$ cat src/rtl/traffic_density_estimator.sv
// Per-direction detector synchronizer, debouncer and windowed vehicle counter
// producing registered 2-bit density levels for the light controller.
module traffic_density_estimator #(
  parameter int WINDOW_CYCLES = 200,
  parameter int DEBOUNCE      = 3,
  parameter int CNT_W         = 8,
  parameter int THR1          = 2,
  parameter int THR2          = 5,
  parameter int THR3          = 9
) (
  input  logic       clk,
  input  logic       reset,
  input  logic       det_N,
  input  logic       det_E,
  output logic [1:0] sensor_N,
  output logic [1:0] sensor_E,
  output logic       window_tick
);

  localparam int WCNT_W = $clog2(WINDOW_CYCLES);
  localparam int STAB_W = $clog2(DEBOUNCE + 1);
  localparam logic [CNT_W-1:0] CNT_MAX = '1;

  logic [WCNT_W-1:0] wcnt;
  logic              terminal;
  logic [1:0]        det;
  logic [1:0]        level_q [2];

  assign det      = {det_E, det_N};
  assign terminal = (wcnt == WCNT_W'(WINDOW_CYCLES - 1));

  always_ff @(posedge clk or negedge reset) begin
    if (!reset) begin
      wcnt        <= '0;
      window_tick <= 1'b0;
    end else begin
      wcnt        <= terminal ? '0 : wcnt + WCNT_W'(1);
      window_tick <= terminal;
    end
  end

  // Index 0 is the north path, index 1 the east path; the two never interact.
  for (genvar d = 0; d < 2; d++) begin : gen_dir
    logic [1:0]        sync_q;
    logic              s;
    logic              deb;
    logic [STAB_W-1:0] stab;
    logic              arr;
    logic [CNT_W-1:0]  cnt;
    logic [CNT_W-1:0]  next_cnt;
    logic [31:0]       cnt_ext;
    logic [1:0]        level;
    logic [1:0]        lvl_q;

    assign s = sync_q[1];

    always_ff @(posedge clk or negedge reset) begin
      if (!reset) begin
        sync_q <= '0;
        deb    <= 1'b0;
        stab   <= '0;
        arr    <= 1'b0;
      end else begin
        sync_q <= {sync_q[0], det[d]};
        if (s == deb) begin
          stab <= '0;
          arr  <= 1'b0;
        end else if (stab == STAB_W'(DEBOUNCE - 1)) begin
          // Accepting a new level; only a 0->1 acceptance is a vehicle arrival.
          deb  <= s;
          stab <= '0;
          arr  <= s;
        end else begin
          stab <= stab + STAB_W'(1);
          arr  <= 1'b0;
        end
      end
    end

    // Arrival on the terminal cycle still belongs to the closing window.
    always_comb begin
      next_cnt = cnt;
      if (arr && (cnt != CNT_MAX)) next_cnt = cnt + CNT_W'(1);
    end

    assign cnt_ext = 32'(next_cnt);

    always_comb begin
      level = 2'd3;
      if (cnt_ext < 32'(THR1))      level = 2'd0;
      else if (cnt_ext < 32'(THR2)) level = 2'd1;
      else if (cnt_ext < 32'(THR3)) level = 2'd2;
    end

    always_ff @(posedge clk or negedge reset) begin
      if (!reset) begin
        cnt   <= '0;
        lvl_q <= 2'd0;
      end else if (terminal) begin
        cnt   <= '0;
        lvl_q <= level;
      end else begin
        cnt   <= next_cnt;
      end
    end

    assign level_q[d] = lvl_q;
  end

  assign sensor_N = level_q[0];
  assign sensor_E = level_q[1];

endmodule

$ cat config.mk
export PLATFORM = asap7
export DESIGN_NAME = traffic_density_estimator
export DESIGN_NICKNAME = d
export VERILOG_FILES = /design/src/rtl/traffic_density_estimator.sv
export SDC_FILE = /design/constraint.sdc
export NUM_CORES = 1
export LEC_CHECK = 0
export BUFFER_PORTS_ARGS = -buffer_cell BUFx2_ASAP7_75t_R
export CAP_MARGIN = 20
export CORE_ASPECT_RATIO = 1.25
export CORE_UTILIZATION = 25
export CORNER = BC
export CTS_CLUSTER_SIZE = 20
export DETAILED_ROUTE_END_ITERATION = 10
export MAX_ROUTING_LAYER = M5
export PLACE_DENSITY = 0.39
export SLEW_MARGIN = 0
export SYNTH_ARGS = -nofsm -noshare
export SYNTH_HDL_FRONTEND = slang
export SYNTH_SLANG_ARGS = --single-unit
$ cat constraint.sdc
# times in ps, capacitances in fF
create_clock -name clk -period 215 [get_ports clk]
set_input_delay 10.75 -clock clk [delete_from_list [all_inputs] [get_ports clk]]
set_output_delay 10.75 -clock clk [all_outputs]
set_load 2 [all_outputs]
$ cat asap7_excerpts/config.mk
# From asap7/config.mk (excerpt)
# The design's config.mk overrides what is set with ?=.
export DONT_USE_CELLS          = *x1p*_ASAP7* *xp*_ASAP7*
export DONT_USE_CELLS          += SDF* ICG*
export IO_PLACER_H             ?= M4
export IO_PLACER_V             ?= M5
export MIN_ROUTING_LAYER       ?= M2
export MIN_CLK_ROUTING_LAYER   ?= M4
export MAX_ROUTING_LAYER       ?= M7
$ cat asap7_excerpts/tech.lef
# From asap7/lef/asap7_tech_1x_201209.lef (excerpt)
LAYER M1
  TYPE ROUTING ;
  DIRECTION VERTICAL ;
  PITCH 0.036 ;
  WIDTH 0.018 ;
END M1
LAYER M2
  TYPE ROUTING ;
  DIRECTION HORIZONTAL ;
  WIDTH 0.018 ;
  PITCH 0.045 0.036 ;
END M2
LAYER M3
  TYPE ROUTING ;
  DIRECTION VERTICAL ;
  PITCH 0.036 ;
  WIDTH 0.018 ;
END M3
LAYER M4
  TYPE ROUTING ;
  DIRECTION HORIZONTAL ;
  PITCH 0.048 ;
  WIDTH 0.024 ;
END M4
LAYER M5
  TYPE ROUTING ;
  DIRECTION VERTICAL ;
  PITCH 0.048 ;
  WIDTH 0.024 ;
END M5
LAYER M6
  TYPE ROUTING ;
  DIRECTION HORIZONTAL ;
  PITCH 0.064 ;
  WIDTH 0.032 ;
END M6
LAYER M7
  TYPE ROUTING ;
  DIRECTION VERTICAL ;
  PITCH 0.064 ;
  WIDTH 0.032 ;
  TYPE ROUTING ;
  DIRECTION VERTICAL ;
END M7
# From asap7/lef/asap7sc7p5t_28_R_1x_220121a.lef (excerpt)
SITE asap7sc7p5t
  CLASS CORE ;
  SIZE 0.054 BY 0.270 ;
END asap7sc7p5t
$ cat asap7_excerpts/setRC.tcl
# From asap7/setRC.tcl (excerpt)
# kohm/um and fF/um, for estimates until the routed wires are extracted.
set_layer_rc -layer M2 -resistance 4.62311E-02 -capacitance 1.84542E-01
set_layer_rc -layer M3 -resistance 3.63251E-02 -capacitance 1.53955E-01
set_layer_rc -layer M4 -resistance 2.03083E-02 -capacitance 1.89434E-01
set_layer_rc -layer M5 -resistance 1.93005E-02 -capacitance 1.71593E-01
set_layer_rc -layer M6 -resistance 1.18619E-02 -capacitance 1.76146E-01
set_layer_rc -layer M7 -resistance 1.25311E-02 -capacitance 1.47030E-01
set_wire_rc -signal -resistance 3.23151E-02 -capacitance 1.73323E-01
set_wire_rc -clock -resistance 5.13971E-02 -capacitance 1.44549E-01
$ cat asap7_excerpts/cells.lib
/* Excerpt of the cell library that the flow read, with its values unchanged. Cells: for some kinds
   of gate, the type with the most total area after synthesis (run 1). It also covers part of the
   worst setup path after synthesis (run 1). Some of that path's arcs have their delay table, with
   only the index points near the path's slews and loads. Units and nominal conditions, the same in
   each file, are given once. Everything else is left out. */
/* asap7/lib/NLDM/asap7sc7p5t_INVBUF_RVT_FF_nldm_220122.lib.gz */
library (asap7sc7p5t_INVBUF_RVT_FF_nldm_211120) {
  delay_model : table_lookup;
  capacitive_load_unit (1,ff);
  leakage_power_unit : "1pW";
  time_unit : "1ps";
  voltage_unit : "1V";
  nom_temperature : 0;
  nom_voltage : 0.77;
  operating_conditions (PVT_0P77V_0C) {
    process : 1;
    temperature : 0;
    voltage : 0.77;
  }
  lu_table_template (delay_template_7x7_x1) {
    variable_1 : input_net_transition;
    variable_2 : total_output_net_capacitance;
  }
  cell (BUFx3_ASAP7_75t_R) {
    area : 0.08748;
    pin (Y) {
      direction : output;
      function : "A";
      timing () {
        related_pin : "A";
        timing_sense : positive_unate;
        timing_type : combinational;
        cell_fall (delay_template_7x7_x1) {
          index_1 ("20, 40, 80");
          index_2 ("2.88, 5.76, 11.52");
          values ( \
            "18.4813, 21.196, 26.0084", \
            "23.1935, 26.0286, 30.9357", \
            "29.7985, 32.795, 37.8172" \
          );
        }
      }
    }
    pin (A) {
      direction : input;
      capacitance : 0.693513;
    }
  }
  cell (INVx1_ASAP7_75t_R) {
    area : 0.04374;
    leakage_power () {
      value : 32.6162;
    }
    pin (Y) {
      direction : output;
      function : "!A";
    }
    pin (A) {
      direction : input;
      capacitance : 0.683716;
    }
  }
}
/* asap7/lib/NLDM/asap7sc7p5t_OA_RVT_FF_nldm_211120.lib.gz */
library (asap7sc7p5t_OA_RVT_FF_nldm_211120) {
  lu_table_template (delay_template_7x7_x1) {
    variable_1 : input_net_transition;
    variable_2 : total_output_net_capacitance;
  }
  cell (OA31x2_ASAP7_75t_R) {
    area : 0.2187;
    pin (Y) {
      direction : output;
      function : "(A1 * B1) + (A2 * B1) + (A3 * B1)";
      timing () {
        related_pin : "A3";
        timing_sense : positive_unate;
        timing_type : combinational;
        cell_fall (delay_template_7x7_x1) {
          index_1 ("10, 20");
          index_2 ("1.44, 2.88, 5.76");
          values ( \
            "17.837, 20.3607, 24.5489", \
            "20.5818, 23.0957, 27.2529" \
          );
        }
      }
    }
    pin (A1) {
      direction : input;
      capacitance : 0.976859;
    }
    pin (A2) {
      direction : input;
      capacitance : 0.981166;
    }
    pin (A3) {
      direction : input;
      capacitance : 1.15869;
    }
    pin (B1) {
      direction : input;
      capacitance : 0.556164;
    }
  }
}
/* asap7/lib/NLDM/asap7sc7p5t_SIMPLE_RVT_FF_nldm_211120.lib.gz */
library (asap7sc7p5t_SIMPLE_RVT_FF_nldm_250407) {
  lu_table_template (delay_template_7x7) {
    variable_1 : input_net_transition;
    variable_2 : total_output_net_capacitance;
  }
  cell (AND3x1_ASAP7_75t_R) {
    area : 0.08748;
    cell_leakage_power : 64.4823;
    leakage_power () {
      value : 64.4823;
    }
    pin (Y) {
      direction : output;
      function : "(A * B * C)";
    }
    pin (A) {
      direction : input;
      capacitance : 0.653322;
    }
    pin (B) {
      direction : input;
      capacitance : 0.612447;
    }
    pin (C) {
      direction : input;
      capacitance : 0.645417;
    }
  }
  cell (OR3x1_ASAP7_75t_R) {
    area : 0.08748;
    pin (Y) {
      direction : output;
      function : "(A) + (B) + (C)";
      timing () {
        related_pin : "C";
        timing_sense : positive_unate;
        timing_type : combinational;
        cell_fall (delay_template_7x7) {
          index_1 ("10, 20, 40");
          index_2 ("1.44, 2.88, 5.76");
          values ( \
            "23.1986, 27.4568, 34.8433", \
            "24.8895, 29.1497, 36.5426", \
            "27.5249, 31.9081, 39.4055" \
          );
        }
      }
    }
    pin (A) {
      direction : input;
      capacitance : 0.653695;
    }
    pin (B) {
      direction : input;
      capacitance : 0.613187;
    }
    pin (C) {
      direction : input;
      capacitance : 0.646268;
    }
  }
  cell (OR4x1_ASAP7_75t_R) {
    area : 0.10206;
    pin (Y) {
      direction : output;
      function : "(A) + (B) + (C) + (D)";
      timing () {
        related_pin : "A";
        timing_sense : positive_unate;
        timing_type : combinational;
        cell_fall (delay_template_7x7) {
          index_1 ("5, 10, 20");
          index_2 ("0.72, 1.44, 2.88");
          values ( \
            "21.6998, 24.5747, 29.284", \
            "22.7491, 25.6279, 30.3266", \
            "25.4538, 28.3186, 33.0125" \
          );
        }
      }
    }
    pin (A) {
      direction : input;
      capacitance : 0.65693;
    }
    pin (B) {
      direction : input;
      capacitance : 0.613645;
    }
    pin (C) {
      direction : input;
      capacitance : 0.612334;
    }
    pin (D) {
      direction : input;
      capacitance : 0.630443;
    }
  }
  cell (OR5x1_ASAP7_75t_R) {
    area : 0.11664;
    pin (Y) {
      direction : output;
      function : "(A) + (B) + (C) + (D) + (E)";
      timing () {
        related_pin : "D";
        timing_sense : positive_unate;
        timing_type : combinational;
        cell_fall (delay_template_7x7) {
          index_1 ("10, 20");
          index_2 ("1.44, 2.88");
          values ( \
            "35.1254, 40.2692", \
            "36.7786, 41.9195" \
          );
        }
      }
    }
    pin (A) {
      direction : input;
      capacitance : 0.56734;
    }
    pin (B) {
      direction : input;
      capacitance : 0.522478;
    }
    pin (C) {
      direction : input;
      capacitance : 0.520474;
    }
    pin (D) {
      direction : input;
      capacitance : 0.52088;
    }
    pin (E) {
      direction : input;
      capacitance : 0.561649;
    }
  }
  cell (XNOR2x2_ASAP7_75t_R) {
    area : 0.16038;
    cell_leakage_power : 154.365;
    leakage_power () {
      value : 154.365;
    }
    pin (Y) {
      direction : output;
      function : "(A * B) + (!A * !B)";
    }
    pin (A) {
      direction : input;
      capacitance : 1.08224;
    }
    pin (B) {
      direction : input;
      capacitance : 1.01434;
    }
  }
}
/* asap7/lib/NLDM/asap7sc7p5t_SEQ_RVT_FF_nldm_220123.lib */
library (asap7sc7p5t_SEQ_RVT_FF_nldm_220123) {
  lu_table_template (delay_template_7x7) {
    variable_1 : input_net_transition;
    variable_2 : total_output_net_capacitance;
  }
  cell (DFFASRHQNx1_ASAP7_75t_R) {
    area : 0.37908;
    leakage_power () {
      value : 190.671;
    }
    pin (QN) {
      direction : output;
      function : "IQN";
      timing () {
        related_pin : "CLK";
        timing_sense : non_unate;
        timing_type : rising_edge;
        cell_fall (delay_template_7x7) {
          index_1 ("5, 10");
          index_2 ("1.44, 2.88, 5.76, 11.52");
          values ( \
            "40.4407, 46.7566, 56.3899, 71.9257", \
            "41.9779, 48.2945, 57.9249, 73.4601" \
          );
        }
      }
    }
    pin (CLK) {
      direction : input;
      capacitance : 0.503152;
    }
    pin (D) {
      direction : input;
      capacitance : 0.623429;
    }
    pin (RESETN) {
      direction : input;
      capacitance : 0.802909;
    }
    pin (SETN) {
      direction : input;
      capacitance : 1.16446;
    }
    ff (IQN,IQNN) {
      clear : "!SETN";
      clocked_on : "CLK";
      next_state : "!D";
      preset : "!RESETN";
    }
  }
}
* The excerpt's cells in the synthesized netlist (run 1) *
cells by type
  cell type         number  total area (sq um)
  DFFASRHQNx1       41      15.542
  AND3x1            15      1.312
  INVx1             27      1.181
  XNOR2x2           6       0.962
  OR4x1             8       0.816
  OR5x1             4       0.467
  OR3x1             3       0.262
  OA31x2            1       0.219
  BUFx3             1       0.087
  other types (19)  78      8.281
  total             184     29.131

* Cell delays on the worst setup path before layout (run 1) *
OpenSTA, ideal clock, no wires.

start of the path
  path type = reg-to-reg
  launch clock arrival = 0.0 ps

arc by arc
  cell type    arc        edges         input transition (ps)  load (fF)  arc delay (ps)
  DFFASRHQNx1  CLK -> QN  rise -> fall  0.0                    4.07       49.2
  OR3x1        C -> Y     fall -> fall  32.5                   1.60       27.0
  OR5x1        D -> Y     fall -> fall  13.3                   2.59       39.8
  BUFx3        A -> Y     fall -> fall  21.1                   6.93       22.4
  OR4x1        A -> Y     fall -> fall  14.9                   1.16       25.8
  OA31x2       A3 -> Y    fall -> fall  12.2                   0.62       17.0

at the end point
  arrival time = 181.3 ps
  required time = 209.5 ps
  setup slack = 28.2 ps

==> results of run 1 <==
critical path, delay by kind of cell (launching register included):
kind            cells  cell delay (ps)
simple gates        3               96
buf+inv             1               22
flops               1               49
compound gates      1               17
how the worst min path moves through the flow:
stage | from | to | slack, ps | cells past startpoint
2_1_floorplan | reset | gen_dir[0].arr | -6 | 0
3_3_place_gp | det_E | gen_dir[1].sync_q[0] | 12 | 1
3_5_place_dp | det_E | gen_dir[1].sync_q[0] | 12 | 1
4_1_cts | reset | gen_dir[1].cnt[1] | 5 | 2
5_1_grt | reset | gen_dir[1].cnt[2] | 6 | 2
6_report | reset | gen_dir[1].cnt[1] | 1 | 2
power groups by stage:
| stage | logic (mW) | registers (mW) | clock network (mW) |
|---|---|---|---|
| finish | 0.210 | 0.297 | 0.222 |
| global route | 0.222 | 0.300 | 0.239 |
| CTS | 0.212 | 0.297 | 0.231 |
| detailed placement | 0.208 | 0.304 | 0 |
| global placement | 0.208 | 0.304 | 0 |
| floorplan | 0.186 | 0.292 | 0 |
stage by stage:
stage          util, %  hold slack, ps  power (mW)  std cells  instance area [sq um]
2_1_floorplan        -           -6.15       0.477        224                   30.9
3_3_place_gp      30.1            11.8       0.512        322                   34.4
3_5_place_dp      30.1            11.9       0.511        322                   34.4
4_1_cts           31.6            4.78       0.740        339                   36.1
5_1_grt           31.6            5.90       0.761        339                   36.1
6_report          31.6            1.35       0.729        339                   36.1
flip-flops by register name, summed over array words and instances, names as in the netlist:
name            flops
gen_dir.cnt        16
wcnt                8
gen_dir.stab        4
gen_dir.sync_q      4
gen_dir.arr         2
gen_dir.deb         2
sensor_E            2
sensor_N            2
window_tick         1
final cells by class:
type	instances	area [sq um]
fill	538	78.1
sequential	41	15.5
multi-input combinational	106	11.7
tap	88	2.57
timing repair buffer	27	2.17
tie	41	1.79
inverter	28	1.24
clock buffer	7	0.977
clock inverter	1	0.0875
metal layers:
layer  part of all wire (%)  vias to the layer above
M1                        -                      709
M2                       41                      989
M3                       51                       40
M4                      4.3                        7
M5                      2.8                        0
M6                        0                        0
M7                        0                        -
logic make-up after synthesis:
| group | Yosys count | synth area share [%] |
|---|---|---|
| other | 1 | 0.150 |
| AND/OR/NAND/NOR | 68 | 22.5 |
| flip-flops | 41 | 53.4 |
| XOR/XNOR | 12 | 6.61 |
| AO/OA/AOI/OAI | 26 | 11.1 |
| buffers and inverters | 36 | 6.31 |
placed cells by master (no fill, tap or decap), types with 5 or more instances in the layout:
cell	netlist	final
OAI21x1_ASAP7_75t_R	6	6
TIEHIx1_ASAP7_75t_R	1	41
BUFx2_ASAP7_75t_R	7	17
BUFx4_ASAP7_75t_R	0	5
NOR2x1_ASAP7_75t_R	8	8
OR4x1_ASAP7_75t_R	8	8
AND4x1_ASAP7_75t_R	7	7
AND2x2_ASAP7_75t_R	7	7
XNOR2x2_ASAP7_75t_R	6	6
NAND2x1_ASAP7_75t_R	9	9
DFFASRHQNx1_ASAP7_75t_R	41	41
INVx1_ASAP7_75t_R	27	27
XOR2x2_ASAP7_75t_R	6	6
AND3x1_ASAP7_75t_R	15	15
BUFx3_ASAP7_75t_R	1	9
==> summary.txt, run 1 <==
Synthesis
  – Most instantiated library cell after synthesis: DFFASRHQNx1_ASAP7_75t_R
  – Cell count after synthesis: 184
  – Proportion of netlist area held by the largest area contributor: 53.4%
  – Yosys reg bits: 41
  – Dominant cells by area after synthesis: DFFASRHQNx1_ASAP7_75t_R, AND3x1_ASAP7_75t_R, INVx1_ASAP7_75t_R, XNOR2x2_ASAP7_75t_R, XOR2x2_ASAP7_75t_R
  – Summed instance area of the synthesized netlist: 29.1 sq um
  – Top cell types by occurrence after synthesis: DFFASRHQNx1_ASAP7_75t_R, INVx1_ASAP7_75t_R, AND3x1_ASAP7_75t_R
  – Post-synth cell types: 28
  – Primary FF master, synth: DFFASRHQNx1_ASAP7_75t_R
  – Register area share after synthesis: 53.4%
  – Average instance area after synthesis: 0.158 sq um
  – Yosys Warn Count: 1
  – Share of flip-flops with an asynchronous set or reset after synthesis: 100%
  – Synth area leader: DFFASRHQNx1_ASAP7_75t_R

Timing
  – Clock period minus worst slack: 193 ps
  – Setup violators final: 0
  – Setup repair after global routing missed its margin: false
  – Total count of hold-check failures in the final report: 0
  – Share of the clock period used by the worst path after layout: 89.6%
  – Number of pins exceeding their max-slew limit in the final report: 0
  – Clock skew after layout: 2.04 ps
  – Sum of negative setup slack: 0 ps
  – Crit path setup slack, layout: 22.4 ps
  – Maximum frequency from static timing analysis: 5.19 GHz
  – Transition time at the pin with the least slew margin: 140 ps
  – Worst slew slack as a fraction of its limit: 56.3%

Die
  – Row cnt: 44
  – Initial Utilization: 25.5%
  – Horizontal die dimension: 11.7 um
  – Placeable Area: 114 sq um
  – I/O pins: 9
  – Die Y: 14.1 um
  – Die outline area: 164 sq um

Worst setup path
  – Worst endpoint required time: 255 ps
  – Setup Crit Path Kind: reg2reg
  – Arrival time of data at the critical path endpoint: 232 ps
  – Startpoint of the lowest-slack register-to-register path: wcnt[2]
  – Ordered cell list for the critical path: OR3x1, OR5x1, BUFx6f, OR4x1, OA31x2
  – Critical path startpoint category: register
  – Crit path max fanout: 20
  – Element type at the critical path end: register
  – Critical path capture point: sensor_E[0]
  – Library cell contributing the largest single delay on the critical path: DFFASRHQNx1_ASAP7_75t_R
  – Delay of the slowest cell on the worst path: 49 ps
  – Worst Reg2Reg Path Length in Cells: 5
  – Worst reg2reg endpoint: sensor_E[0]
  – Slack of the worst reg-to-reg path: 22 ps
  – Start point of the critical path: wcnt[2]

Power
  – P_leak: 16.4 nW
  – Switching share of power: 34.2%
  – Proportion of power drawn by flip-flops and latches: 40.7%
  – Switching Power: 0.249 mW
  – Internal: 0.480 mW
  – Worst vdd ir: 4560 uV
  – Clock share of power: 30.5%
  – Combinational group share of total power: 28.8%
  – Power Density: 20200 nW/um^2

Placed design
  – Final estimated routing congestion in global placement: 0.543
  – IO buf count: 8
  – Placement-stage worst setup slack: 26.6 ps
  – Final HPWL from detailed placement: 323 um

Global routing
  – Busiest layer in global routing: M2
  – Number of global-route vias before repair: 1666
  – Congestion Overflow GR: 0
  – M4 usage: 1.15%
  – M3 global-route usage: 7.91%
  – Global Route M2 Usage: 8.16%
  – Global-route wire length before repair: 801 um
  – Largest net degree at the start of global routing: 42
  – Global-route usage over all layers: 5.04%

Clock network
  – Register clock-pin slew on the reported worst setup and hold paths: 19 ps
  – H-tree Lvls: 2
  – CTS hold repair buffers: 9
  – Library cell used as clock root buffer: BUFx4_ASAP7_75t_R
  – Clock Latency Late Sink: 42 ps
  – Post-cts resize count: 0
  – Post-CTS setup buffers: 0
  – Number of clock buffers inserted by TritonCTS: 5
  – Maximum root-to-sink buffer count: 2
  – Clock tree from TritonCTS: done
  – Sinks on the clock net: 41

Run
  – Number of max-cap violations: 0

Final layout
  – Post-layout net count: 254
  – Area Overhead vs Synth: 23.9%
  – Share of cells above drive strength 1: 25.5%
  – Ant. Diodes: 0

Worst hold path
  – Classification of the worst-slack hold path: in2async

Drt
  – Average wire length per cell after detail routing: 1.38 um
  – WL M2: 191 um
  – Total DRC errors in the routed layout: 0
  – Wire length on M3: 240 um
  – Total length of routed wires: 467 um
  – Vias per cell: 5.15
  – Post-detailed-route count of antenna-violating nets: 0
  – Pre-antenna DRT Iters: 2
  – Total length of routed M4 wires: 20 um
  – DR vias: 1745
  – 1st-iter DRT viols: 39

Run status
  – Status: complete, no violations
(Power assumes the default switching activity.)
==> run 2: changes to the inputs <==
==> constraint.sdc (replaced) <==
# times in ps, capacitances in fF
create_clock -name clk -period 215 [get_ports clk]
set_input_delay 0 -clock clk [delete_from_list [all_inputs] [get_ports clk]]
set_output_delay 0 -clock clk [all_outputs]
set_load 2 [all_outputs]
==> run 2 against run 1 <==
Against the previous run:
- final cell count up 1.8%
- critical path depth unchanged
- sequential power about the same
- sequential cell count unchanged
- design area up 1.2%
- clock power about the same
- utilization up 0.38 points
- sequential share of layout area down 0.52 points
- highest routed layer unchanged
==> summary.txt, run 2 (same netlist as run 1, synthesis figures left out) <==
Clock network
  – Clock tree from TritonCTS: done
  – Sinks on the clock net: 41
  – Maximum root-to-sink buffer count: 2
  – Register clock-pin slew on the reported worst setup and hold paths: 19 ps
  – Library cell used as clock root buffer: BUFx4_ASAP7_75t_R
  – H-tree Lvls: 2
  – Number of clock buffers inserted by TritonCTS: 5
  – Post-CTS setup buffers: 0
  – Clock Latency Late Sink: 42 ps

Die
  – Row cnt: 44
  – Die Y: 14.1 um
  – I/O pins: 9
  – Initial Utilization: 25.5%
  – Die outline area: 164 sq um
  – Placeable Area: 114 sq um
  – Horizontal die dimension: 11.7 um

Drt
  – Wire length on M3: 251 um
  – Total length of routed wires: 483 um
  – Vias per cell: 5.16
  – Post-detailed-route count of antenna-violating nets: 0
  – DR vias: 1781
  – Pre-antenna DRT Iters: 2
  – Average wire length per cell after detail routing: 1.40 um
  – Total DRC errors in the routed layout: 0
  – 1st-iter DRT viols: 41
  – WL M2: 196 um
  – Total length of routed M4 wires: 20 um

Power
  – Clock share of power: 30.4%
  – Combinational group share of total power: 29.1%
  – Proportion of power drawn by flip-flops and latches: 40.6%
  – P_leak: 16.6 nW
  – Switching Power: 0.251 mW
  – Worst vdd ir: 4560 uV
  – Internal: 0.482 mW
  – Post-layout total power: 0.732 mW
  – Power Density: 20100 nW/um^2
  – Switching share of power: 34.2%

Final layout
  – Final std cell area, no fill: 36.5 sq um
  – Post-layout net count: 260
  – Max reg flops: 16
  – Area Overhead vs Synth: 25.4%
  – Most flops, register: gen_dir.cnt
  – Share of cells above drive strength 1: 27.2%
  – Leading registers by flop count: gen_dir.cnt x16, wcnt x8
  – Ant. Diodes: 0
  – Post-Route Utilization: 32.0%
  – Post-Layout Cell Count: 345
  – Commonest cells after routing, fill and taps aside: DFFASRHQNx1_ASAP7_75t_R, TIEHIx1_ASAP7_75t_R, INVx1_ASAP7_75t_R

Placed design
  – Final estimated routing congestion in global placement: 0.543
  – IO buf count: 8
  – # placed instances: 322
  – Post-Place Cell Area: 34.4 sq um
  – Final HPWL from detailed placement: 323 um
  – Placement-stage worst setup slack: 26.6 ps

Timing
  – Worst slew slack as a fraction of its limit: 65.7%
  – Clock period minus worst slack: 193 ps
  – Setup violators final: 0
  – Number of pins exceeding their max-slew limit in the final report: 0
  – Worst hold slack: 2.95 ps
  – Transition time at the pin with the least slew margin: 110 ps
  – Setup repair after global routing missed its margin: false
  – Share of the clock period used by the worst path after layout: 89.6%
  – Maximum frequency from static timing analysis: 5.19 GHz
  – Sum of negative setup slack: 0 ps
  – Crit path setup slack, layout: 22.3 ps
  – Clock skew after layout: 2.10 ps
  – Total count of hold-check failures in the final report: 0

Global routing
  – Largest net degree at the start of global routing: 34
  – Global-route wire length before repair: 821 um
  – Global-route usage over all layers: 5.20%
  – Congestion Overflow GR: 0
  – Number of global-route vias before repair: 1680

Worst setup path
  – Arrival time of data at the critical path endpoint: 232 ps
  – Worst endpoint required time: 255 ps
  – Element type at the critical path end: register
  – Critical path startpoint category: register
  – Setup Crit Path Kind: reg2reg
  – Crit path max fanout: 20

Run status
  – Status: complete, no violations

Worst hold path
  – Classification of the worst-slack hold path: in2async

Run
  – Number of max-cap violations: 0
run 2: cell count changes in the layout (fill, tap and decap cells not counted):
cell / previous run / this run
BUFx2_ASAP7_75t_R: 17 / 23
run 2: final cells by class:
type | count | area [sq um]
Tap cell | 88 | 2.57
Sequential cell | 41 | 15.5
Clock buffer | 7 | 0.977
Multi-Input combinational cell | 106 | 11.7
Fill cell | 547 | 77.7
Clock inverter | 1 | 0.0875
Timing Repair Buffer | 33 | 2.61
Inverter | 28 | 1.24
Tie cell | 41 | 1.79
run 2: power groups by stage:
| stage | clock network [mW] | logic, mW | registers, mW |
|---|---|---|---|
| after floorplan | 0 | 0.186 | 0.292 |
| after detailed placement | 0 | 0.208 | 0.304 |
| after global routing | 0.239 | 0.224 | 0.300 |
| after global placement | 0 | 0.208 | 0.304 |
| after CTS | 0.231 | 0.214 | 0.297 |
| final | 0.223 | 0.213 | 0.297 |
run 2: critical path, stage by stage, from the launching register on:
cell	delay [ps]
DFFASRHQNx1_ASAP7_75t_R	49
OR3x1_ASAP7_75t_R	27
OR5x1_ASAP7_75t_R	41
BUFx6f_ASAP7_75t_R	23
OR4x1_ASAP7_75t_R	29
OA31x2_ASAP7_75t_R	17
run 2: per-layer routing:
layer,vias to the layer above,global-route usage [%],share of wire (%)
M1,721,-,-
M2,1017,8.28,41
M3,36,8.24,52
M4,7,1.20,4.1
M5,0,1.75,2.9
M6,0,-,0
M7,-,-,0
run 2: repair_timing:
| item | 4_1_cts | 5_1_grt |
|---|---|---|
| hold endpoints to repair | 43 | 0 |
| hold buffers | 15 | 0 |
| gates resized for setup | 0 | 0 |
run 2: final timing paths:
path / slack [ps] / start / end / depth (start not counted)
setup / recovery: 22 / wcnt[2] / sensor_E[0] / 5
hold / removal: 3 / reset / wcnt[6] / 5
setup reg to reg: 22 / wcnt[2] / sensor_E[0] / 5
hold reg to reg: 31 / gen_dir[1].sync_q[0] / gen_dir[1].sync_q[1] / 1
max in group asynchronous: 170 / reset / gen_dir[0].stab[0] / 5
min in group clk: 14 / det_N / gen_dir[0].sync_q[0] / 6
==> run 3: changes to the inputs <==
ABC_AREA = 1   (was not set)
SLEW_MARGIN = not set   (was 0)
==> run 3 against run 2 <==
Against the previous run:
- worst setup slack worse by 10 ps
- highest routed layer unchanged
- routed wire length fell by 5.0%
- critical path type unchanged
- critical endpoint is now sensor_N[0]
- sequential share of layout area shrank 1.3 points
- count of clock-buffer cells in the layout unchanged
- largest cell class unchanged
==> summary.txt, run 3 <==
Final layout
  – Max reg flops: 16
  – Commonest cells after routing, fill and taps aside: DFFASRHQNx1_ASAP7_75t_R, TIEHIx1_ASAP7_75t_R, INVx1_ASAP7_75t_R
  – Post-Route Utilization: 31.4%
  – Final std cell area, no fill: 37.7 sq um
  – Post-layout net count: 274
  – Leading registers by flop count: gen_dir.cnt x16, wcnt x8
  – Area Overhead vs Synth: 22.2%
  – Most flops, register: gen_dir.cnt
  – Share of cells above drive strength 1: 28.5%
  – Ant. Diodes: 0

Worst setup path
  – Element type at the critical path end: register
  – Critical path startpoint category: register
  – Setup Crit Path Kind: reg2reg
  – Library cell contributing the largest single delay on the critical path: DFFASRHQNx1_ASAP7_75t_R
  – Delay of the slowest cell on the worst path: 56 ps
  – Worst endpoint required time: 246 ps
  – Slack of the worst reg-to-reg path: 12 ps
  – Worst Reg2Reg Path Length in Cells: 9
  – Most common cell type on the critical path: NOR2x1_ASAP7_75t_R
  – Arrival time of data at the critical path endpoint: 234 ps
  – Crit path max fanout: 5
  – Ordered cell list for the critical path: NOR2x2, NAND2x2, OAI21x1, NOR2x1, INVx2, AND2x2, AO21x1, NOR2x1, AOI21x1

Global routing
  – Global-route wire length before repair: 779 um
  – Number of global-route vias before repair: 1680
  – Congestion Overflow GR: 0
  – Largest net degree at the start of global routing: 31
  – Global-route usage over all layers: 4.75%

Timing
  – Number of pins exceeding their max-slew limit in the final report: 0
  – Setup violators final: 0
  – Maximum frequency from static timing analysis: 4.93 GHz
  – Clock skew after layout: 2.68 ps
  – Setup repair after global routing missed its margin: false
  – Share of the clock period used by the worst path after layout: 94.3%
  – Transition time at the pin with the least slew margin: 96.8 ps
  – Worst hold slack: 3.50 ps
  – Total count of hold-check failures in the final report: 0
  – Sum of negative setup slack: 0 ps
  – Crit path setup slack, layout: 12.3 ps
  – Clock period minus worst slack: 203 ps
  – Worst slew slack as a fraction of its limit: 69.8%

Die
  – Die Y: 14.4 um
  – I/O pins: 9
  – Initial Utilization: 25.7%
  – Row cnt: 45
  – Die outline area: 172 sq um
  – Horizontal die dimension: 11.9 um
  – Placeable Area: 120 sq um

Worst hold path
  – Classification of the worst-slack hold path: in2reg
  – WHS Path Cells: 5

Placed design
  – Final HPWL from detailed placement: 320 um
  – IO buf count: 8
  – Post-Place Cell Area: 36.0 sq um
  – Placement-stage worst setup slack: 11.3 ps
  – Final estimated routing congestion in global placement: 0.534

Drt
  – Vias per cell: 4.89
  – Average wire length per cell after detail routing: 1.28 um
  – Wire length on M3: 231 um
  – 1st-iter DRT viols: 32
  – Total DRC errors in the routed layout: 0
  – Post-detailed-route count of antenna-violating nets: 0
  – Total length of routed wires: 459 um
  – WL M2: 191 um
  – Total length of routed M4 wires: 24 um
  – DR vias: 1759
  – Pre-antenna DRT Iters: 2

Clock network
  – Clock Latency Late Sink: 42 ps
  – Clock tree from TritonCTS: done
  – CTS hold repair buffers: 13
  – Maximum root-to-sink buffer count: 2
  – Post-CTS setup buffers: 0
  – H-tree Lvls: 2
  – Library cell used as clock root buffer: BUFx4_ASAP7_75t_R
  – Register clock-pin slew on the reported worst setup and hold paths: 18 ps
  – Post-cts resize count: 0
  – Number of clock buffers inserted by TritonCTS: 5
  – Sinks on the clock net: 41

Synthesis
  – Summed instance area of the synthesized netlist: 30.8 sq um
  – Synth area leader: DFFASRHQNx1_ASAP7_75t_R
  – Yosys Warn Count: 1
  – Cell count after synthesis: 200
  – Primary FF master, synth: DFFASRHQNx1_ASAP7_75t_R
  – Share of flip-flops with an asynchronous set or reset after synthesis: 100%
  – Dominant cells by area after synthesis: DFFASRHQNx1_ASAP7_75t_R, NOR2x1_ASAP7_75t_R, XOR2x2_ASAP7_75t_R, INVx1_ASAP7_75t_R, AOI21x1_ASAP7_75t_R
  – Most instantiated library cell after synthesis: DFFASRHQNx1_ASAP7_75t_R
  – Post-synth cell types: 27
  – Yosys reg bits: 41
  – Register area share after synthesis: 50.4%
  – Average instance area after synthesis: 0.154 sq um
  – Proportion of netlist area held by the largest area contributor: 50.4%
  – Top cell types by occurrence after synthesis: DFFASRHQNx1_ASAP7_75t_R, INVx1_ASAP7_75t_R, NOR2x1_ASAP7_75t_R

Power
  – P_leak: 17.2 nW
  – Worst vdd ir: 4320 uV
  – Power Density: 22300 nW/um^2

Run status
  – Status: complete, no violations

Run
  – Number of max-cap violations: 0
## run 3: changes by cell type after synthesis, sizes merged, moves of 7 or more
| cell | previous run | this run |
|---|---|---|
| NOR2 | 8 | 30 |
| XOR2 | 6 | 14 |
| AOI21 | 4 | 11 |
| NAND2 | 9 | 16 |
| OR4 | 8 | 1 |
## run 3: cells by family after synthesis
| kind of cell | share of synthesized area (%) |
|---|---|
| AOI/OAI and AO/OA | 10.1 |
| xor gates and xnor gates | 9.41 |
| buffers and inverters | 5.39 |
| DFF | 50.4 |
| other | 0.142 |
| and+or+nand+nor | 24.6 |
## run 3: per-layer routing
metal / vias to the layer above / share of wire, % / GRT usage [%]
M5: 0 / 2.4 / 1.34
M4: 11 / 5.2 / 1.51
M2: 1006 / 42 / 8.20
M7: - / 0 / -
M6: 0 / 0 / -
M1: 710 / - / -
M3: 32 / 50 / 6.92
## run 3: path summary, 6_finish.rpt
check	to	from
max in group asynchronous	wcnt[6]	reset
worst min-delay path	gen_dir[1].sync_q[0]	det_E
worst max-delay path	sensor_N[0]	gen_dir[0].cnt[0]
min in group asynchronous	gen_dir[1].cnt[3]	reset
worst min register to register	gen_dir[0].sync_q[1]	gen_dir[0].sync_q[0]
worst max register to register	sensor_N[0]	gen_dir[0].cnt[0]
## run 3: where the power goes
part           switching (mW)  internal, mW  total (mW)
registers              0.0493         0.275       0.324
logic                   0.183         0.156       0.339
clock network          0.0920        0.0827       0.175
total                   0.324         0.514       0.838
## run 3: cell type report
cell class | instances | area (sq um)
Fill cell | 584 | 82.4
Sequential cell | 41 | 15.5
Multi-Input combinational cell | 122 | 13.6
Tap cell | 90 | 2.62
Timing Repair Buffer | 25 | 1.88
Tie cell | 41 | 1.79
Inverter | 34 | 1.50
Clock buffer | 7 | 0.758
## run 3: critical path: cells and delay by family, from the launching register on
| family | cells | cell delay, ps |
|---|---|---|
| AOI/OAI and AO/OA | 3 | 47 |
| buffers and inverters | 1 | 11 |
| and+or+nand+nor | 5 | 76 |
| DFF | 1 | 56 |
## run 3: per-stage QoR
stage,cells,power [mW]
2_1_floorplan,240,0.627
3_3_place_gp,340,0.667
3_5_place_dp,340,0.668
4_1_cts,360,0.850
5_1_grt,360,0.876
6_report,360,0.838
